===== src/rtl/router_pkg.sv =====
// router_pkg: shared router types and default constants.
package router_pkg;
  typedef enum logic {IDLE, LOCKED} lock_state_t;
  localparam int DEFAULT_MAX_LOCK = 16;
endpackage


===== src/rtl/binary_to_onehot.sv =====
// binary_to_onehot: combinational index to one-hot decode with range flag.
module binary_to_onehot #(
  parameter int NUM_OUTPUTS = 4,
  parameter int NUM_BITS    = $clog2(NUM_OUTPUTS)
) (
  input  logic [NUM_BITS-1:0]    i_index,
  output logic [NUM_OUTPUTS-1:0] o_onehot,
  output logic                   o_in_range
);
  assign o_in_range = int'(i_index) < NUM_OUTPUTS;
  assign o_onehot   = o_in_range ? {{(NUM_OUTPUTS-1){1'b0}}, 1'b1} << i_index : '0;
endmodule


===== src/rtl/grant_lock_decoder.sv =====
// grant_lock_decoder: latches an allocator grant as a one-hot select held until release or watchdog expiry.
module grant_lock_decoder
  import router_pkg::*;
#(
  parameter int NUM_OUTPUTS = 4,
  parameter int NUM_BITS    = $clog2(NUM_OUTPUTS),
  parameter int MAX_LOCK    = DEFAULT_MAX_LOCK,
  parameter int CNT_BITS    = $clog2(MAX_LOCK + 1)
) (
  input  logic                   clk,
  input  logic                   reset,
  input  logic                   in_valid,
  input  logic [NUM_BITS-1:0]    in_index,
  output logic                   in_ready,
  input  logic                   in_release,
  output logic [NUM_OUTPUTS-1:0] out_grant,
  output logic                   out_valid,
  output logic                   err_range,
  output logic                   timeout
);
  lock_state_t             r_state;
  logic [CNT_BITS-1:0]     r_lock_cnt;
  logic [NUM_OUTPUTS-1:0]  r_grant;
  logic                    r_err_range;
  logic                    r_timeout;
  logic [NUM_OUTPUTS-1:0]  w_onehot;
  logic                    w_in_range;
  logic                    w_expire;
  logic                    w_end;
  logic                    w_accept;

  binary_to_onehot #(.NUM_OUTPUTS(NUM_OUTPUTS), .NUM_BITS(NUM_BITS)) u_dec (
    .i_index   (in_index),
    .o_onehot  (w_onehot),
    .o_in_range(w_in_range)
  );

  assign w_expire = (r_state == LOCKED) && (r_lock_cnt == CNT_BITS'(MAX_LOCK - 1));
  assign w_end    = (r_state == LOCKED) && (in_release || w_expire);
  assign in_ready = (r_state == IDLE) || w_end;
  assign w_accept = in_valid && in_ready && w_in_range;

  // Release takes priority over expiry, so the watchdog pulse is suppressed when both coincide.
  always_ff @(posedge clk) begin
    if (reset) begin
      r_state     <= IDLE;
      r_lock_cnt  <= '0;
      r_grant     <= '0;
      r_err_range <= 1'b0;
      r_timeout   <= 1'b0;
    end else begin
      r_err_range <= in_valid && in_ready && !w_in_range;
      r_timeout   <= w_expire && !in_release;
      if (w_accept) begin
        r_state    <= LOCKED;
        r_grant    <= w_onehot;
        r_lock_cnt <= '0;
      end else if (w_end) begin
        r_state    <= IDLE;
        r_grant    <= '0;
        r_lock_cnt <= '0;
      end else if (r_state == LOCKED) begin
        r_lock_cnt <= r_lock_cnt + CNT_BITS'(1);
      end
    end
  end

  assign out_grant = r_grant;
  assign out_valid = r_state == LOCKED;
  assign err_range = r_err_range;
  assign timeout   = r_timeout;
endmodule


===== config.mk =====
export PLATFORM = ihp-sg13g2
export DESIGN_NAME = grant_lock_decoder
export DESIGN_NICKNAME = d
export VERILOG_FILES = /design/src/rtl/router_pkg.sv /design/src/rtl/binary_to_onehot.sv /design/src/rtl/grant_lock_decoder.sv
export SDC_FILE = /design/constraint.sdc
export NUM_CORES = 1
export LEC_CHECK = 0
export BUFFER_PORTS_ARGS = -buffer_cell sg13g2_buf_2
export CAP_MARGIN = 20
export CORE_AREA = 20 20 83 86
export DETAILED_ROUTE_END_ITERATION = 10
export DIE_AREA = 0 0 103 106
export GPL_TIMING_DRIVEN = 0
export PLACE_DENSITY = 0.54
export RECOVER_POWER = 25
export SLEW_MARGIN = 10
export SYNTH_ARGS = -nofsm -noshare
export SYNTH_HDL_FRONTEND = slang
export SYNTH_SLANG_ARGS = --single-unit

===== constraint.sdc =====
create_clock -name clk -period 1 [get_ports clk]
set_input_delay 0.1 -clock clk [delete_from_list [all_inputs] [get_ports clk]]
set_output_delay 0.1 -clock clk [all_outputs]
set_load 0.005 [all_outputs]

===== ihp-sg13g2_excerpts/config.mk =====
# Excerpt of ihp-sg13g2/config.mk
# The design's config.mk overrides what is set with ?=.
export DONT_USE_CELLS += \
sg13g2_lgcp_1 \
sg13g2_sighold \
sg13g2_slgcp_1 \
sg13g2_dfrbp_2
export IO_PLACER_V ?= Metal2
export IO_PLACER_H ?= Metal3
export CORE_MARGIN ?= 17.5
export PLACE_DENSITY ?= 0.65
export MIN_ROUTING_LAYER    ?= Metal2
export MAX_ROUTING_LAYER    ?= Metal5

===== ihp-sg13g2_excerpts/tech.lef =====
# Excerpt of ihp-sg13g2/lef/sg13g2_tech.lef
LAYER Metal1
  TYPE ROUTING ;
  DIRECTION HORIZONTAL ;
  PITCH 0.42 ;
  WIDTH 0.16 ;
END Metal1
LAYER Metal2
  TYPE ROUTING ;
  DIRECTION VERTICAL ;
  PITCH 0.48 ;
  WIDTH 0.20 ;
END Metal2
LAYER Metal3
  TYPE ROUTING ;
  DIRECTION HORIZONTAL ;
  PITCH 0.42 ;
  WIDTH 0.20 ;
END Metal3
LAYER Metal4
  TYPE ROUTING ;
  DIRECTION VERTICAL ;
  PITCH 0.48 ;
  WIDTH 0.20 ;
END Metal4
LAYER Metal5
  TYPE ROUTING ;
  DIRECTION HORIZONTAL ;
  PITCH 0.42 ;
  WIDTH 0.20 ;
END Metal5
# Excerpt of ihp-sg13g2/lef/sg13g2_stdcell.lef
SITE CoreSite
  CLASS CORE ;
  SIZE 0.48 BY 3.78 ;
END CoreSite

===== ihp-sg13g2_excerpts/setRC.tcl =====
# Excerpt of ihp-sg13g2/setRC.tcl
# kohm/um and pF/um, for estimates until the routed wires are extracted.
set_layer_rc -layer Metal2 -resistance 2.53519E-03 -capacitance 1.69121E-04
set_layer_rc -layer Metal3 -resistance 1.54329E-03 -capacitance 1.82832E-04
set_layer_rc -layer Metal4 -resistance 6.31424E-04 -capacitance 1.66454E-04
set_layer_rc -layer Metal5 -resistance 6.84051E-04 -capacitance 8.57431E-05
set_wire_rc -signal -resistance 2.07259E-03 -capacitance 1.73072E-04
set_wire_rc -clock -resistance 2.48603E-03 -capacitance 1.44812E-04

===== ihp-sg13g2_excerpts/cells.lib =====
/* Excerpt of the cell library that the flow read, with its values unchanged. Cells: for some kinds
   of gate, the type with the most instances after synthesis of run 1. Some cells of the worst setup
   path after synthesis of run 1 are included. Delay tables are given for some arcs of that path,
   cut to the rows and columns near its slews and loads. Of an arc's conditions, only those that set
   its delay on the path are kept. Other cells, attributes and tables are omitted. */
/* ihp-sg13g2/lib/sg13g2_stdcell_typ_1p20V_25C.lib */
library (sg13g2_stdcell_typ_1p20V_25C) {
  delay_model : table_lookup;
  capacitive_load_unit (1,pf);
  leakage_power_unit : "1pW";
  time_unit : "1ns";
  voltage_unit : "1V";
  nom_temperature : 25;
  nom_voltage : 1.2;
  operating_conditions (sg13g2_stdcell_typ_1p20V_25C) {
    process : 1;
    temperature : 25;
    voltage : 1.2;
  }
  lu_table_template (TIMING_DELAY_7x7ds1) {
    variable_1 : input_net_transition;
    variable_2 : total_output_net_capacitance;
  }
  cell (sg13g2_dfrbpq_1) {
    area : 48.9888;
    cell_leakage_power : 510.516;
    pin (Q) {
      direction : "output";
      function : "IQ";
      timing () {
        related_pin : "CLK";
        timing_sense : non_unate;
        timing_type : rising_edge;
        cell_rise (TIMING_DELAY_7x7ds1) {
          index_1 ("0.0186, 0.0966, 0.174");
          index_2 ("0.001, 0.0234, 0.039");
          values ( \
            "0.156312, 0.221556, 0.264872", \
            "0.193883, 0.259702, 0.303134", \
            "0.219552, 0.28525, 0.328671" \
          );
        }
      }
    }
    pin (CLK) {
      direction : "input";
      capacitance : 0.00276968;
    }
    pin (D) {
      direction : "input";
      capacitance : 0.00141962;
    }
    pin (RESET_B) {
      direction : "input";
      capacitance : 0.00508666;
    }
    ff (IQ,IQN) {
      clear : "RESET_B'";
      clocked_on : "CLK";
      next_state : "D";
    }
  }
  cell (sg13g2_inv_1) {
    area : 5.4432;
    cell_leakage_power : 63.0032;
    pin (Y) {
      direction : "output";
      function : "!(A)";
    }
    pin (A) {
      direction : "input";
      capacitance : 0.00286745;
    }
  }
  cell (sg13g2_nand3b_1) {
    area : 12.7008;
    pin (Y) {
      direction : "output";
      function : "!(!A_N*B*C)";
      timing () {
        related_pin : "C";
        timing_sense : negative_unate;
        timing_type : combinational;
        cell_fall (TIMING_DELAY_7x7ds1) {
          index_1 ("0.0186, 0.0966, 0.174");
          index_2 ("0.001, 0.0234");
          values ( \
            "0.0602347, 0.196311", \
            "0.0852217, 0.226951", \
            "0.10193, 0.253028" \
          );
        }
      }
    }
    pin (A_N) {
      direction : "input";
      capacitance : 0.00222256;
    }
    pin (B) {
      direction : "input";
      capacitance : 0.00297309;
    }
    pin (C) {
      direction : "input";
      capacitance : 0.00298984;
    }
  }
  cell (sg13g2_nand4_1) {
    area : 10.8864;
    pin (Y) {
      direction : "output";
      function : "!(A*B*C*D)";
      timing () {
        related_pin : "C";
        timing_sense : negative_unate;
        timing_type : combinational;
        cell_fall (TIMING_DELAY_7x7ds1) {
          index_1 ("0.174, 0.3294, 0.6408");
          index_2 ("0.001, 0.0234");
          values ( \
            "0.122763, 0.31317", \
            "0.149237, 0.359991", \
            "0.184844, 0.43981" \
          );
        }
      }
    }
    pin (A) {
      direction : "input";
      capacitance : 0.00287103;
    }
    pin (B) {
      direction : "input";
      capacitance : 0.00301034;
    }
    pin (C) {
      direction : "input";
      capacitance : 0.00302907;
    }
    pin (D) {
      direction : "input";
      capacitance : 0.00299934;
    }
  }
  cell (sg13g2_nor2_1) {
    area : 7.2576;
    cell_leakage_power : 82.9235;
    pin (Y) {
      direction : "output";
      function : "!(A+B)";
    }
    pin (A) {
      direction : "input";
      capacitance : 0.00304068;
    }
    pin (B) {
      direction : "input";
      capacitance : 0.00291906;
    }
  }
  cell (sg13g2_o21ai_1) {
    area : 9.072;
    pin (Y) {
      direction : "output";
      function : "!((A1+A2)*B1)";
      timing () {
        related_pin : "A2";
        timing_sense : negative_unate;
        timing_type : combinational;
        cell_rise (TIMING_DELAY_7x7ds1) {
          index_1 ("0.0186, 0.0966, 0.174");
          index_2 ("0.001, 0.0234");
          values ( \
            "0.0584838, 0.216364", \
            "0.0878974, 0.251992", \
            "0.108542, 0.286795" \
          );
        }
      }
      timing () {
        related_pin : "B1";
        timing_sense : negative_unate;
        timing_type : combinational;
        when : "(!A1 * A2)";
        cell_rise (TIMING_DELAY_7x7ds1) {
          index_1 ("0.0186, 0.0966, 0.174");
          index_2 ("0.001, 0.0234, 0.039");
          values ( \
            "0.0262113, 0.103863, 0.156151", \
            "0.049992, 0.147256, 0.200681", \
            "0.0625123, 0.18345, 0.241251" \
          );
        }
      }
    }
    pin (A1) {
      direction : "input";
      capacitance : 0.00337155;
    }
    pin (A2) {
      direction : "input";
      capacitance : 0.0033406;
    }
    pin (B1) {
      direction : "input";
      capacitance : 0.00320963;
    }
  }
}

The excerpt's cells in the synthesized netlist of run 1
Instances and area
  dfrbpq_1: number 11, total area 538.9 µm²
  nor2_1: number 8, total area 58.1 µm²
  inv_1: number 7, total area 38.1 µm²
  nand4_1: number 5, total area 54.4 µm²
  o21ai_1: number 5, total area 45.4 µm²
  nand3b_1: number 1, total area 12.7 µm²
  other types (12): number 18, total area 188.7 µm²
  total: number 55, total area 936.2 µm²

Worst setup path after synthesis of run 1, arc by arc
Ideal clock, no wire load.
Start of the path
  path type: register -> register
  clock arrival at the launching flip-flop: 0.0000 ns
Arcs
  dfrbpq_1: timing arc CLK->Q, transitions rise->rise, slew at the input 0.0000 ns, output load 0.0175 pF, cell delay 0.1954 ns
  nand3b_1: timing arc C->Y, transitions rise->fall, slew at the input 0.0805 ns, output load 0.0054 pF, cell delay 0.1076 ns
  o21ai_1: timing arc A2->Y, transitions fall->rise, slew at the input 0.0749 ns, output load 0.0206 pF, cell delay 0.2222 ns
  nand4_1: timing arc C->Y, transitions rise->fall, slew at the input 0.2369 ns, output load 0.0031 pF, cell delay 0.1523 ns
  o21ai_1: timing arc B1->Y, transitions fall->rise, slew at the input 0.0922 ns, output load 0.0014 pF, cell delay 0.0504 ns
End of the path
  arrival time: 0.7278 ns
  data required time: 0.8700 ns
  slack: 0.1422 ns

==> run_results.csv, run 1 <==
group,metric,value,unit
cts,clk_transition_reported_paths,0.07,ns
timing,final-max-slew-violation-count,0,
timing,drv_fanout,0,
synth,synth_sequential_area_ratio,0.5756,
place,port_buffers,12,
setup_path,worst_path_max_delay_cell,"dfrbpq_2",
synth,synthesis.instances,55,
cts,clock_tree_from_tritoncts,"done",
setup_path,worst_ep_required_time,1.04,ns
pwr,static-leakage-power,163.2,nW
detailed_routing,postRouteAntennaNets,0,
global_route,grt_start_max_net_pins,9,
detailed_routing,firstDrtPassIters,4,
floorplanning,die-area,10920,um2
worst_hold_path,hold_path_class,"in -> reg",
cells_and_area,antenna_cells,0,
detailed_routing,route.detailed.vias_per_inst,4.701,
run,drv.max_cap_violation_count,0,
global_route,grt_first_pass_wirelength,2.253,mm
global_route,groute.usage.overall,0.01984,
cells_and_area,design.final.nets,94,
setup_path,cp_max_fo,8,
synth,syn_area,936.2,um2
synth,yosys_register_bits,11,
detailed_routing,detailedRoute.firstIterationViolations,20,
cells_and_area,fraction_of_final_layout_cells_sized_beyond_drive_strength_1,0.2184,
setup_path,r2r.worst_path.cells,5,
worst_hold_path,holdPathEnd,"out_valid$_SDFFE_PP0P_",
setup_path,timing.critical_path.from_type,"flop",
global_route,number_of_antenna_violations_at_the_first_check_in_global_routing,0,
setup_path,worst_setup_path_type,"reg -> reg",
cts,cts.sinks,11,
synth,yosysUniqueCellTypes,18,
synth,synth_top_cell_area_share,0.5756,
setup_path,timing.reg2reg.setup_slack,0.09,ns
floorplanning,num_io_pins,14,
cells_and_area,postLayoutCoreUtil,0.3178,
cts,worst_skew_pair.late_latency,0.16,ns
timing,fin_worst_hold_slack,0.08018,ns
place,placement.cell_area,1125,um2
timing,maximum_clock_frequency,1.095,GHz
setup_path,cpPeakStageDelay,0.21,ns
synth,synth-main-ff-cell,"dfrbpq_1",
cts,ctsLongestPathBuffers,2,
cts,numCtsBuffers,3,
synth,synthDominantAreaCellType,"dfrbpq_1",
synth,synthMostInstantiatedCell,"dfrbpq_1",
timing,rsz0062_at_grt,"true",
outcome,outcome,"completed",
cells_and_area,layoutNonFillerInstCount,87,
setup_path,crit_chain,"nor2b_1 > nor2b_2 > a21oi_2 > buf_2 > o21ai_1",
synth,syn-mean-instance-area,17.02,um2
timing,hold_viol_final,0,
synth,top_area_cells_in_the_synthesized_netlist,"dfrbpq_1 58%, nor2_1 6.2%, nand4_1 5.8%",
pwr,cellPowerDensity,682.2,nW/um2
synth,yosysWarningCount,1,
cells_and_area,area.growth.synth_to_final,28.10,%
setup_path,crit-reg2reg-launch,"out_valid$_SDFFE_PP0P_",
floorplanning,nWellTaps,0,
cts,cts-hold-fix-buffers,0,
floorplanning,die_x,103,um
setup_path,crit_start,"out_valid$_SDFFE_PP0P_",
timing,fin_crit,0.9129,ns
setup_path,worst_r2r_endpoint,"out_grant[3]$_SDFFE_PP0P_",
worst_hold_path,hold-path-cell-count,2,
floorplanning,rows,16,
place,dp.final_hpwl,1.209,mm
global_route,grt_pass1_vias,395,
detailed_routing,route.vias.total,409,
place,placed_cells_incl_taps,78,
setup_path,crit_arrival,0.95,ns
synth,synth.top_cells.by_count,"11 x dfrbpq_1, 8 x nor2_1, 7 x inv_1",
worst_hold_path,holdCritStartpoint,"reset",
pwr,vdd_drop_max,2.708,mV
timing,worstMarginPinSlew,0.1523,ns
timing,slew_headroom,0.9393,
cells_and_area,finalInstanceArea,1199,um2
timing,timing.final.setup_violations,0,
place,globalplace.congestion,0.4642,
timing,min_period_over_period,0.9129,
setup_path,worstSetupEndpointType,"flop",
floorplanning,design.core.area,3774,um2
timing,fin_skew,0.004745,ns
floorplanning,floorplan.initialDensity,0.2481,
cts,clk_root_buffer_cell,"buf_2",
detailed_routing,drt_drc_violations_left,0,
cts,cts-htree-levels,1,
floorplanning,fp.dieH,106,um
detailed_routing,route.final.wire_length,1.575,mm
global_route,global_route.overflow_total,0,
detailed_routing,avgRoutedWirePerCell,18.10,um
routing by layer:
metal | vias up | track usage | wire, um
Metal5 | - | 0 | 0
Metal4 | 0 | 0 | 29
Metal3 | 8 | 0.02864 | 538
Metal2 | 163 | 0.05471 | 1007
Metal1 | 238 | - | -
sequential cells by signal, summed over array words and instances (netlist names):
register and flops:
out_grant 4, out_valid 1, timeout 1, r_lock_cnt 5
repair_timing:
action	4_1_cts	5_1_grt
pin swaps	1	2
gates resized for setup	2	3
setup buffers	1	4
gates cloned	0	0
endpoints found under the setup margin	9	10
where the power goes:
| part | switching (mW) | total [mW] | internal, mW |
|---|---|---|---|
| registers | 0.00377 | 0.608 | 0.604 |
| logic | 0.0313 | 0.0550 | 0.0237 |
| clock network | 0.0921 | 0.155 | 0.0630 |
| total | 0.127 | 0.818 | 0.691 |
worst max-delay path, delay by kind of cell (launching register included):
| family | cells | cell delay, ns |
|---|---|---|
| and+or+nand+nor | 2 | 0.27 |
| buffers and inverters | 1 | 0.13 |
| AOI/OAI and AO/OA | 2 | 0.17 |
| DFF | 1 | 0.21 |
final cells by class:
type	count	area, um2
buffer	1	7.258
clock buffer	3	27.22
clock inverter	1	5.443
fill	257	2575
inverter	7	38.10
multi-input combinational	34	341.1
sequential	11	544.3
tie	12	87.09
timing repair buffer	18	148.8
how the worst max path moves through the flow:
stage / endpoint / slack, ns
floorplan: out_grant[0]$_SDFFE_PP0P_ / 0.14
global placement: out_grant[1]$_SDFFE_PP0P_ / 0.02
detailed placement: out_grant[3]$_SDFFE_PP0P_ / -0.05
CTS: out_grant[3]$_SDFFE_PP0P_ / 0.02
global route: in_ready / -0.006
finish: out_grant[3]$_SDFFE_PP0P_ / 0.09
stage by stage:
step	power (mW)	setup WS (ns)	TNS [ns]
floorplan	0.6429	0.1422	0
global placement	0.6649	0.02255	0
detailed placement	0.6669	-0.05031	-0.1083
CTS	0.8228	0.02019	0
global route	0.8462	-0.006363	-0.006363
finish	0.8182	0.08708	0
cells by family after synthesis:
group                  after synthesis  share of synthesized area
AND/OR/NAND/NOR                     22                     0.2093
flip-flops                          11                     0.5756
buffers and inverters                8                    0.04845
AO/OA/AOI/OAI                        7                    0.07364
XOR/XNOR                             5                    0.07752
other                                2                    0.01550
layout by cell type (no fill, tap or decap), drive strengths merged, types with 2 or more instances in the layout:
master  instances
a21oi           2
nor2b           3
xnor2           3
inv             8
dfrbpq         11
nor2            8
nand2           2
xor2            2
tiehi          11
o21ai           5
nand4           5
buf            22
Note: power is estimated with default switching activity, not from simulation.
==> run 2: changes to the inputs <==
CORE_AREA = 18 18 81 84   (was 20 20 83 86)
DIE_AREA = 0 0 99 102   (was 0 0 103 106)
HOLD_SLACK_MARGIN = 0.12   (was unset)
==> run_results.csv, run 2 (synthesized netlist as in run 1, its figures left out) <==
group,metric,value,unit
detailed_routing,drt_drc_violations_left,0,
timing,timing.final.setup_violations,0,
pwr,clock_network_fraction_of_total_power,0.192,
cells_and_area,largest-register,"r_lock_cnt",
setup_path,worstSetupEndpointType,"flop",
setup_path,worst_ep_required_time,1.04,ns
cts,numCtsBuffers,3,
worst_hold_path,holdCritStartpoint,"in_release",
cts,ctsLongestPathBuffers,2,
setup_path,crit_arrival,0.98,ns
timing,fin_crit,0.9464,ns
detailed_routing,route.vias.total,432,
setup_path,cp_max_fo,8,
place,dp.final_hpwl,1.271,mm
cts,clock_tree_from_tritoncts,"done",
timing,maximum_clock_frequency,1.057,GHz
pwr,design_power_total,0.8317,mW
global_route,number_of_antenna_violations_at_the_first_check_in_global_routing,0,
cells_and_area,layoutNonFillerInstCount,90,
place,placement.cell_area,1125,um2
cells_and_area,design.final.nets,97,
global_route,groute.usage.overall,0.02493,
cts,worst_skew_pair.late_latency,0.17,ns
cells_and_area,fillers,287,
pwr,power.combinational.fraction,0.076,
place,placed_cells_incl_taps,78,
pwr,internal_power,0.6981,mW
timing,final-max-slew-violation-count,0,
pwr,vdd_drop_max,3.152,mV
setup_path,worst_setup_path_type,"in -> reg",
setup_path,timing.critical_path.from_type,"input pin",
floorplanning,nWellTaps,0,
detailed_routing,route.final.wire_length,1.685,mm
cts,cts-htree-levels,1,
worst_hold_path,hold_path_class,"in -> reg",
outcome,outcome,"completed",
cts,cts.sinks,11,
cells_and_area,fraction_of_final_layout_cells_sized_beyond_drive_strength_1,0.2000,
cells_and_area,antenna_cells,0,
floorplanning,die_x,99,um
cells_and_area,largest_register_ff_count,5,
floorplanning,fp.dieH,102,um
cells_and_area,layout.cells.most_common,"buf_2",
timing,hold_viol_final,0,
cells_and_area,finalInstanceArea,1256,um2
timing,drv_fanout,0,
global_route,grt_start_max_net_pins,9,
floorplanning,rows,17,
detailed_routing,avgRoutedWirePerCell,18.72,um
pwr,net_switching_power_of_the_design,0.1334,mW
setup_path,crit-reg2reg-launch,"out_valid$_SDFFE_PP0P_",
pwr,power.sequential.fraction,0.732,
timing,fin_skew,0.008286,ns
pwr,cellPowerDensity,662.4,nW/um2
pwr,static-leakage-power,172.5,nW
cells_and_area,postLayoutCoreUtil,0.3131,
cts,clk_transition_reported_paths,0.07,ns
place,globalplace.congestion,0.4517,
floorplanning,num_io_pins,14,
timing,slew_headroom,0.9448,
global_route,grt_pass1_vias,416,
cells_and_area,most-common-layout-cells,"13 x buf_2, 11 x tiehi, 9 x dfrbpq_1",
cells_and_area,area.growth.synth_to_final,34.11,%
cts,clk_root_buffer_cell,"buf_2",
detailed_routing,detailedRoute.firstIterationViolations,41,
detailed_routing,postRouteAntennaNets,0,
detailed_routing,firstDrtPassIters,4,
floorplanning,floorplan.initialDensity,0.2335,
setup_path,crit_start,"in_valid",
global_route,grt_first_pass_wirelength,2.592,mm
global_route,global_route.overflow_total,0,
place,port_buffers,12,
detailed_routing,route.detailed.vias_per_inst,4.800,
pwr,switching_share_of_power,0.1604,
floorplanning,die-area,10100,um2
timing,min_period_over_period,0.9464,
floorplanning,design.core.area,4010,um2
run,drv.max_cap_violation_count,0,
timing,totalNegativeSetupSlack,0,ns
timing,worstMarginPinSlew,0.1384,ns
==> run 2: changes by cell type in the layout (fill, tap and decap cells not counted), sizes merged <==
cell / change
buf: -1
dlygate4sd3: +4
==> run 2: timing repair <==
action | 4_1_cts | 5_1_grt
endpoints found under the hold margin | 3 | 1
pin swaps | 1 | 2
setup buffers | 1 | 3
resized for setup | 2 | 2
hold buffers | 3 | 1
setup endpoints to repair | 10 | 10
==> run 2: per-stage QoR <==
step,hold slack (ns),setup slack (ns)
6_report,0.1966,0.05357
5_1_grt,0.1887,-0.009955
4_1_cts,0.1230,0.01150
3_5_place_dp,0.2539,-0.06161
3_3_place_gp,0.2549,0.01166
2_1_floorplan,0.1527,0.1422
==> run 2: cell type report <==
class,instances,area (um2),share of cell area
buffer,1,7.258,0.005780
clock buffer,3,27.22,0.02168
clock inverter,1,5.443,0.004335
inverter,7,38.10,0.03035
multi-input combinational,34,341.1,0.2717
sequential,11,542.5,0.4321
tie,12,87.09,0.06936
timing repair buffer,21,206.8,0.1647
==> run 2: routing by layer <==
metal,track usage,wire length (um)
Metal5,0,0
Metal2,0.07287,1039
Metal3,0.03122,612
Metal4,0,34
==> run 2: worst max-delay path, stage by stage <==
cell,delay (ns)
dlygate4sd3_1,0.36
buf_2,0.10
nor3_1,0.13
a21oi_2,0.07
buf_2,0.13
o21ai_1,0.10
==> run 2: final timing paths <==
kind	to	slack, ns	cells past startpoint
setup / recovery	out_grant[2]$_SDFFE_PP0P_	0.05	6
hold / removal	timeout$_SDFF_PP0_	0.20	4
setup reg to reg	out_grant[2]$_SDFFE_PP0P_	0.06	5
hold reg to reg	out_grant[1]$_SDFFE_PP0P_	0.30	2
==> run 2: power by group through the flow <==
stage	Sequential (mW)	Clock, mW	Combinational (mW)
after CTS	0.609	0.167	0.0566
after global routing	0.607	0.189	0.0706
after floorplan	0.619	0	0.0237
final	0.609	0.160	0.0632
after detailed placement	0.621	0	0.0475
after global placement	0.620	0	0.0455
==> run 3: changes to the inputs <==
PLACE_DENSITY = 0.56   (was 0.54)
SYNTH_HIERARCHICAL = 1   (was unset)
==> run_results.csv, run 3 <==
group,metric,value,unit
timing,drv_fanout,0,
setup_path,cpPeakStageDelay,0.23,ns
timing,totalNegativeSetupSlack,0,ns
cts,cts-htree-levels,1,
synth,synth-main-ff-cell,"dfrbpq_1",
global_route,number_of_antenna_violations_at_the_first_check_in_global_routing,0,
floorplanning,die-area,10100,um2
setup_path,worst_path_max_delay_cell,"dfrbpq_2",
synth,synthesis.instances,60,
place,globalplace.congestion,0.4940,
detailed_routing,firstDrtPassIters,4,
pwr,design_power_total,0.8766,mW
cells_and_area,layout.cells.most_common,"buf_2",
synth,synthDominantAreaCellType,"dfrbpq_1",
setup_path,crit_arrival,0.97,ns
cts,numCtsBuffers,3,
timing,slew_headroom,0.9345,
cells_and_area,largest_register_ff_count,5,
pwr,static-leakage-power,170.2,nW
timing,min_period_over_period,0.9313,
timing,worstMarginPinSlew,0.1642,ns
timing,rsz0062_at_grt,"false",
synth,syn_area,1022,um2
synth,synth_sequential_area_ratio,0.5755,
detailed_routing,route.detailed.vias_per_inst,4.681,
synth,synthMostInstantiatedCell,"dfrbpq_1",
detailed_routing,route.final.wire_length,1.580,mm
detailed_routing,postRouteAntennaNets,0,
pwr,vdd_drop_max,3.623,mV
cells_and_area,design.final.nets,102,
cts,clk_root_buffer_cell,"buf_2",
setup_path,cp_max_fo,8,
cells_and_area,area.growth.synth_to_final,30.37,%
setup_path,worst_setup_path_type,"reg -> reg",
cells_and_area,fraction_of_final_layout_cells_sized_beyond_drive_strength_1,0.2340,
floorplanning,die_x,99,um
timing,maximum_clock_frequency,1.074,GHz
setup_path,critical_path.n_buffers_inverters,2,
floorplanning,design.core.area,4010,um2
cts,ctsLongestPathBuffers,2,
synth,yosysWarningCount,4,
setup_path,crit_chain,"nor2b_1 > nor2b_2 > a22oi_1 > buf_2 > buf_8 > o21ai_1",
detailed_routing,detailedRoute.firstIterationViolations,8,
outcome,outcome,"completed",
floorplanning,nWellTaps,0,
synth,synth_top_cell_area_share,0.5755,
cells_and_area,antenna_cells,0,
timing,timing.final.setup_violations,0,
synth,syn-mean-instance-area,17.03,um2
detailed_routing,avgRoutedWirePerCell,16.81,um
synth,top_area_cells_in_the_synthesized_netlist,"dfrbpq_1 58%, nor2_1 6.4%, nor2b_1 4.4%",
cts,worst_skew_pair.late_latency,0.16,ns
synth,yosys_register_bits,12,
floorplanning,rows,17,
pwr,cellPowerDensity,658.2,nW/um2
cells_and_area,layoutNonFillerInstCount,94,
cts,clock_tree_from_tritoncts,"done",
global_route,grt_first_pass_wirelength,2.707,mm
place,placed_cells_incl_taps,85,
timing,hold_viol_final,0,
timing,final-max-slew-violation-count,0,
cts,cts.sinks,12,
global_route,grt_start_max_net_pins,9,
detailed_routing,drt_drc_violations_left,0,
setup_path,worst_ep_required_time,1.04,ns
timing,fin_worst_hold_slack,0.1397,ns
synth,synth.top_cells.by_count,"12 x dfrbpq_1, 9 x nor2_1, 5 x nor2b_1, 5 x o21ai_1",
floorplanning,fp.dieH,102,um
global_route,groute.usage.overall,0.02503,
cts,clk_transition_reported_paths,0.07,ns
timing,fin_skew,0.003129,ns
setup_path,top_delay_family_on_crit_path,"simple AND/OR/NAND/NOR gates",
detailed_routing,route.vias.total,440,
global_route,global_route.overflow_total,0,
floorplanning,num_io_pins,14,
floorplanning,floorplan.initialDensity,0.2548,
place,dp.final_hpwl,1.258,mm
place,port_buffers,13,
cells_and_area,most-common-layout-cells,"15 x buf_2, 13 x tiehi, 9 x nor2_1, 9 x dfrbpq_1, 8 x buf_1",
synth,yosysUniqueCellTypes,20,
timing,fin_crit,0.9313,ns
run,drv.max_cap_violation_count,0,
worst_hold_path,hold_path_class,"in -> reg",
setup_path,worstSetupEndpointType,"flop",
cells_and_area,largest-register,"r_lock_cnt",
global_route,grt_pass1_vias,459,
setup_path,timing.critical_path.from_type,"flop",
run 3: changes by cell type after synthesis, sizes merged, moves of 2 or more:
cell / previous run / this run
nand3: 1 / 4
inv: 7 / 4
nand4: 5 / 1
nor2b: 3 / 5
and2: 0 / 2
run 3: cell type report:
| class | instances | area [um2] |
|---|---|---|
| clock buffers | 3 | 27.22 |
| repair buffers | 20 | 190.5 |
| inverters | 4 | 21.77 |
| tie cells | 13 | 94.35 |
| multi-input cells | 40 | 388.3 |
| flip-flops and latches | 12 | 593.3 |
| fillers | 275 | 2678 |
| plain buffers | 2 | 16.33 |
run 3: timing repair:
item / 4_1_cts / 5_1_grt
endpoints found under the setup margin: 9 / 9
setup buffers: 3 / 2
hold endpoints to repair: 1 / 0
pin swaps: 1 / 2
resized for setup: 4 / 5
hold buffers: 1 / 0
run 3: routing by layer:
layer,wire [um],GRT usage,up-vias
Metal1,-,-,255
Metal2,835,0.06159,174
Metal3,682,0.04051,11
Metal4,61,0,0
Metal5,0,0,-
run 3: power by group:
part | switching [mW] | internal [mW] | total (mW)
logic | 0.0293 | 0.0328 | 0.0621
registers | 0.00448 | 0.658 | 0.663
clock network | 0.0917 | 0.0601 | 0.152
run 3: worst paths after layout:
kind | from | to | slack [ns] | cells past startpoint
setup / recovery | out_valid$_SDFFE_PP0P_ | out_grant[0]$_SDFFE_PP0P_ | 0.07 | 6
hold reg to reg | out_grant[3]$_SDFFE_PP0P_ | out_grant[3]$_SDFFE_PP0P_ | 0.31 | 2
hold / removal | in_index[1] | out_grant[1]$_SDFFE_PP0P_ | 0.14 | 4
setup reg to reg | out_valid$_SDFFE_PP0P_ | out_grant[0]$_SDFFE_PP0P_ | 0.07 | 6
run 3: worst min-delay path, cell delays in order:
cell,delay [ns]
buf_2,0.07
nor2b_1,0.03
nand3_1,0.04
o21ai_1,0.04
run 3: kinds of logic after synthesis:
| logic type | synth area share |
|---|---|
| other | 0.01421 |
| buffers and inverters | 0.03730 |
| AOI/OAI and AO/OA | 0.06391 |
| DFF | 0.5755 |
| and+or+nand+nor | 0.2380 |
| xor gates and xnor gates | 0.07105 |
run 3: stage by stage:
stage               setup slack [ns]  utilization  cell area [um2]
floorplan                     0.1703            -             1101
global placement             0.03901       0.3041             1219
detailed placement          -0.06606       0.3059             1227
CTS                         0.008651       0.3249             1303
global route                0.007399       0.3321             1332
finish                       0.06873       0.3321             1332
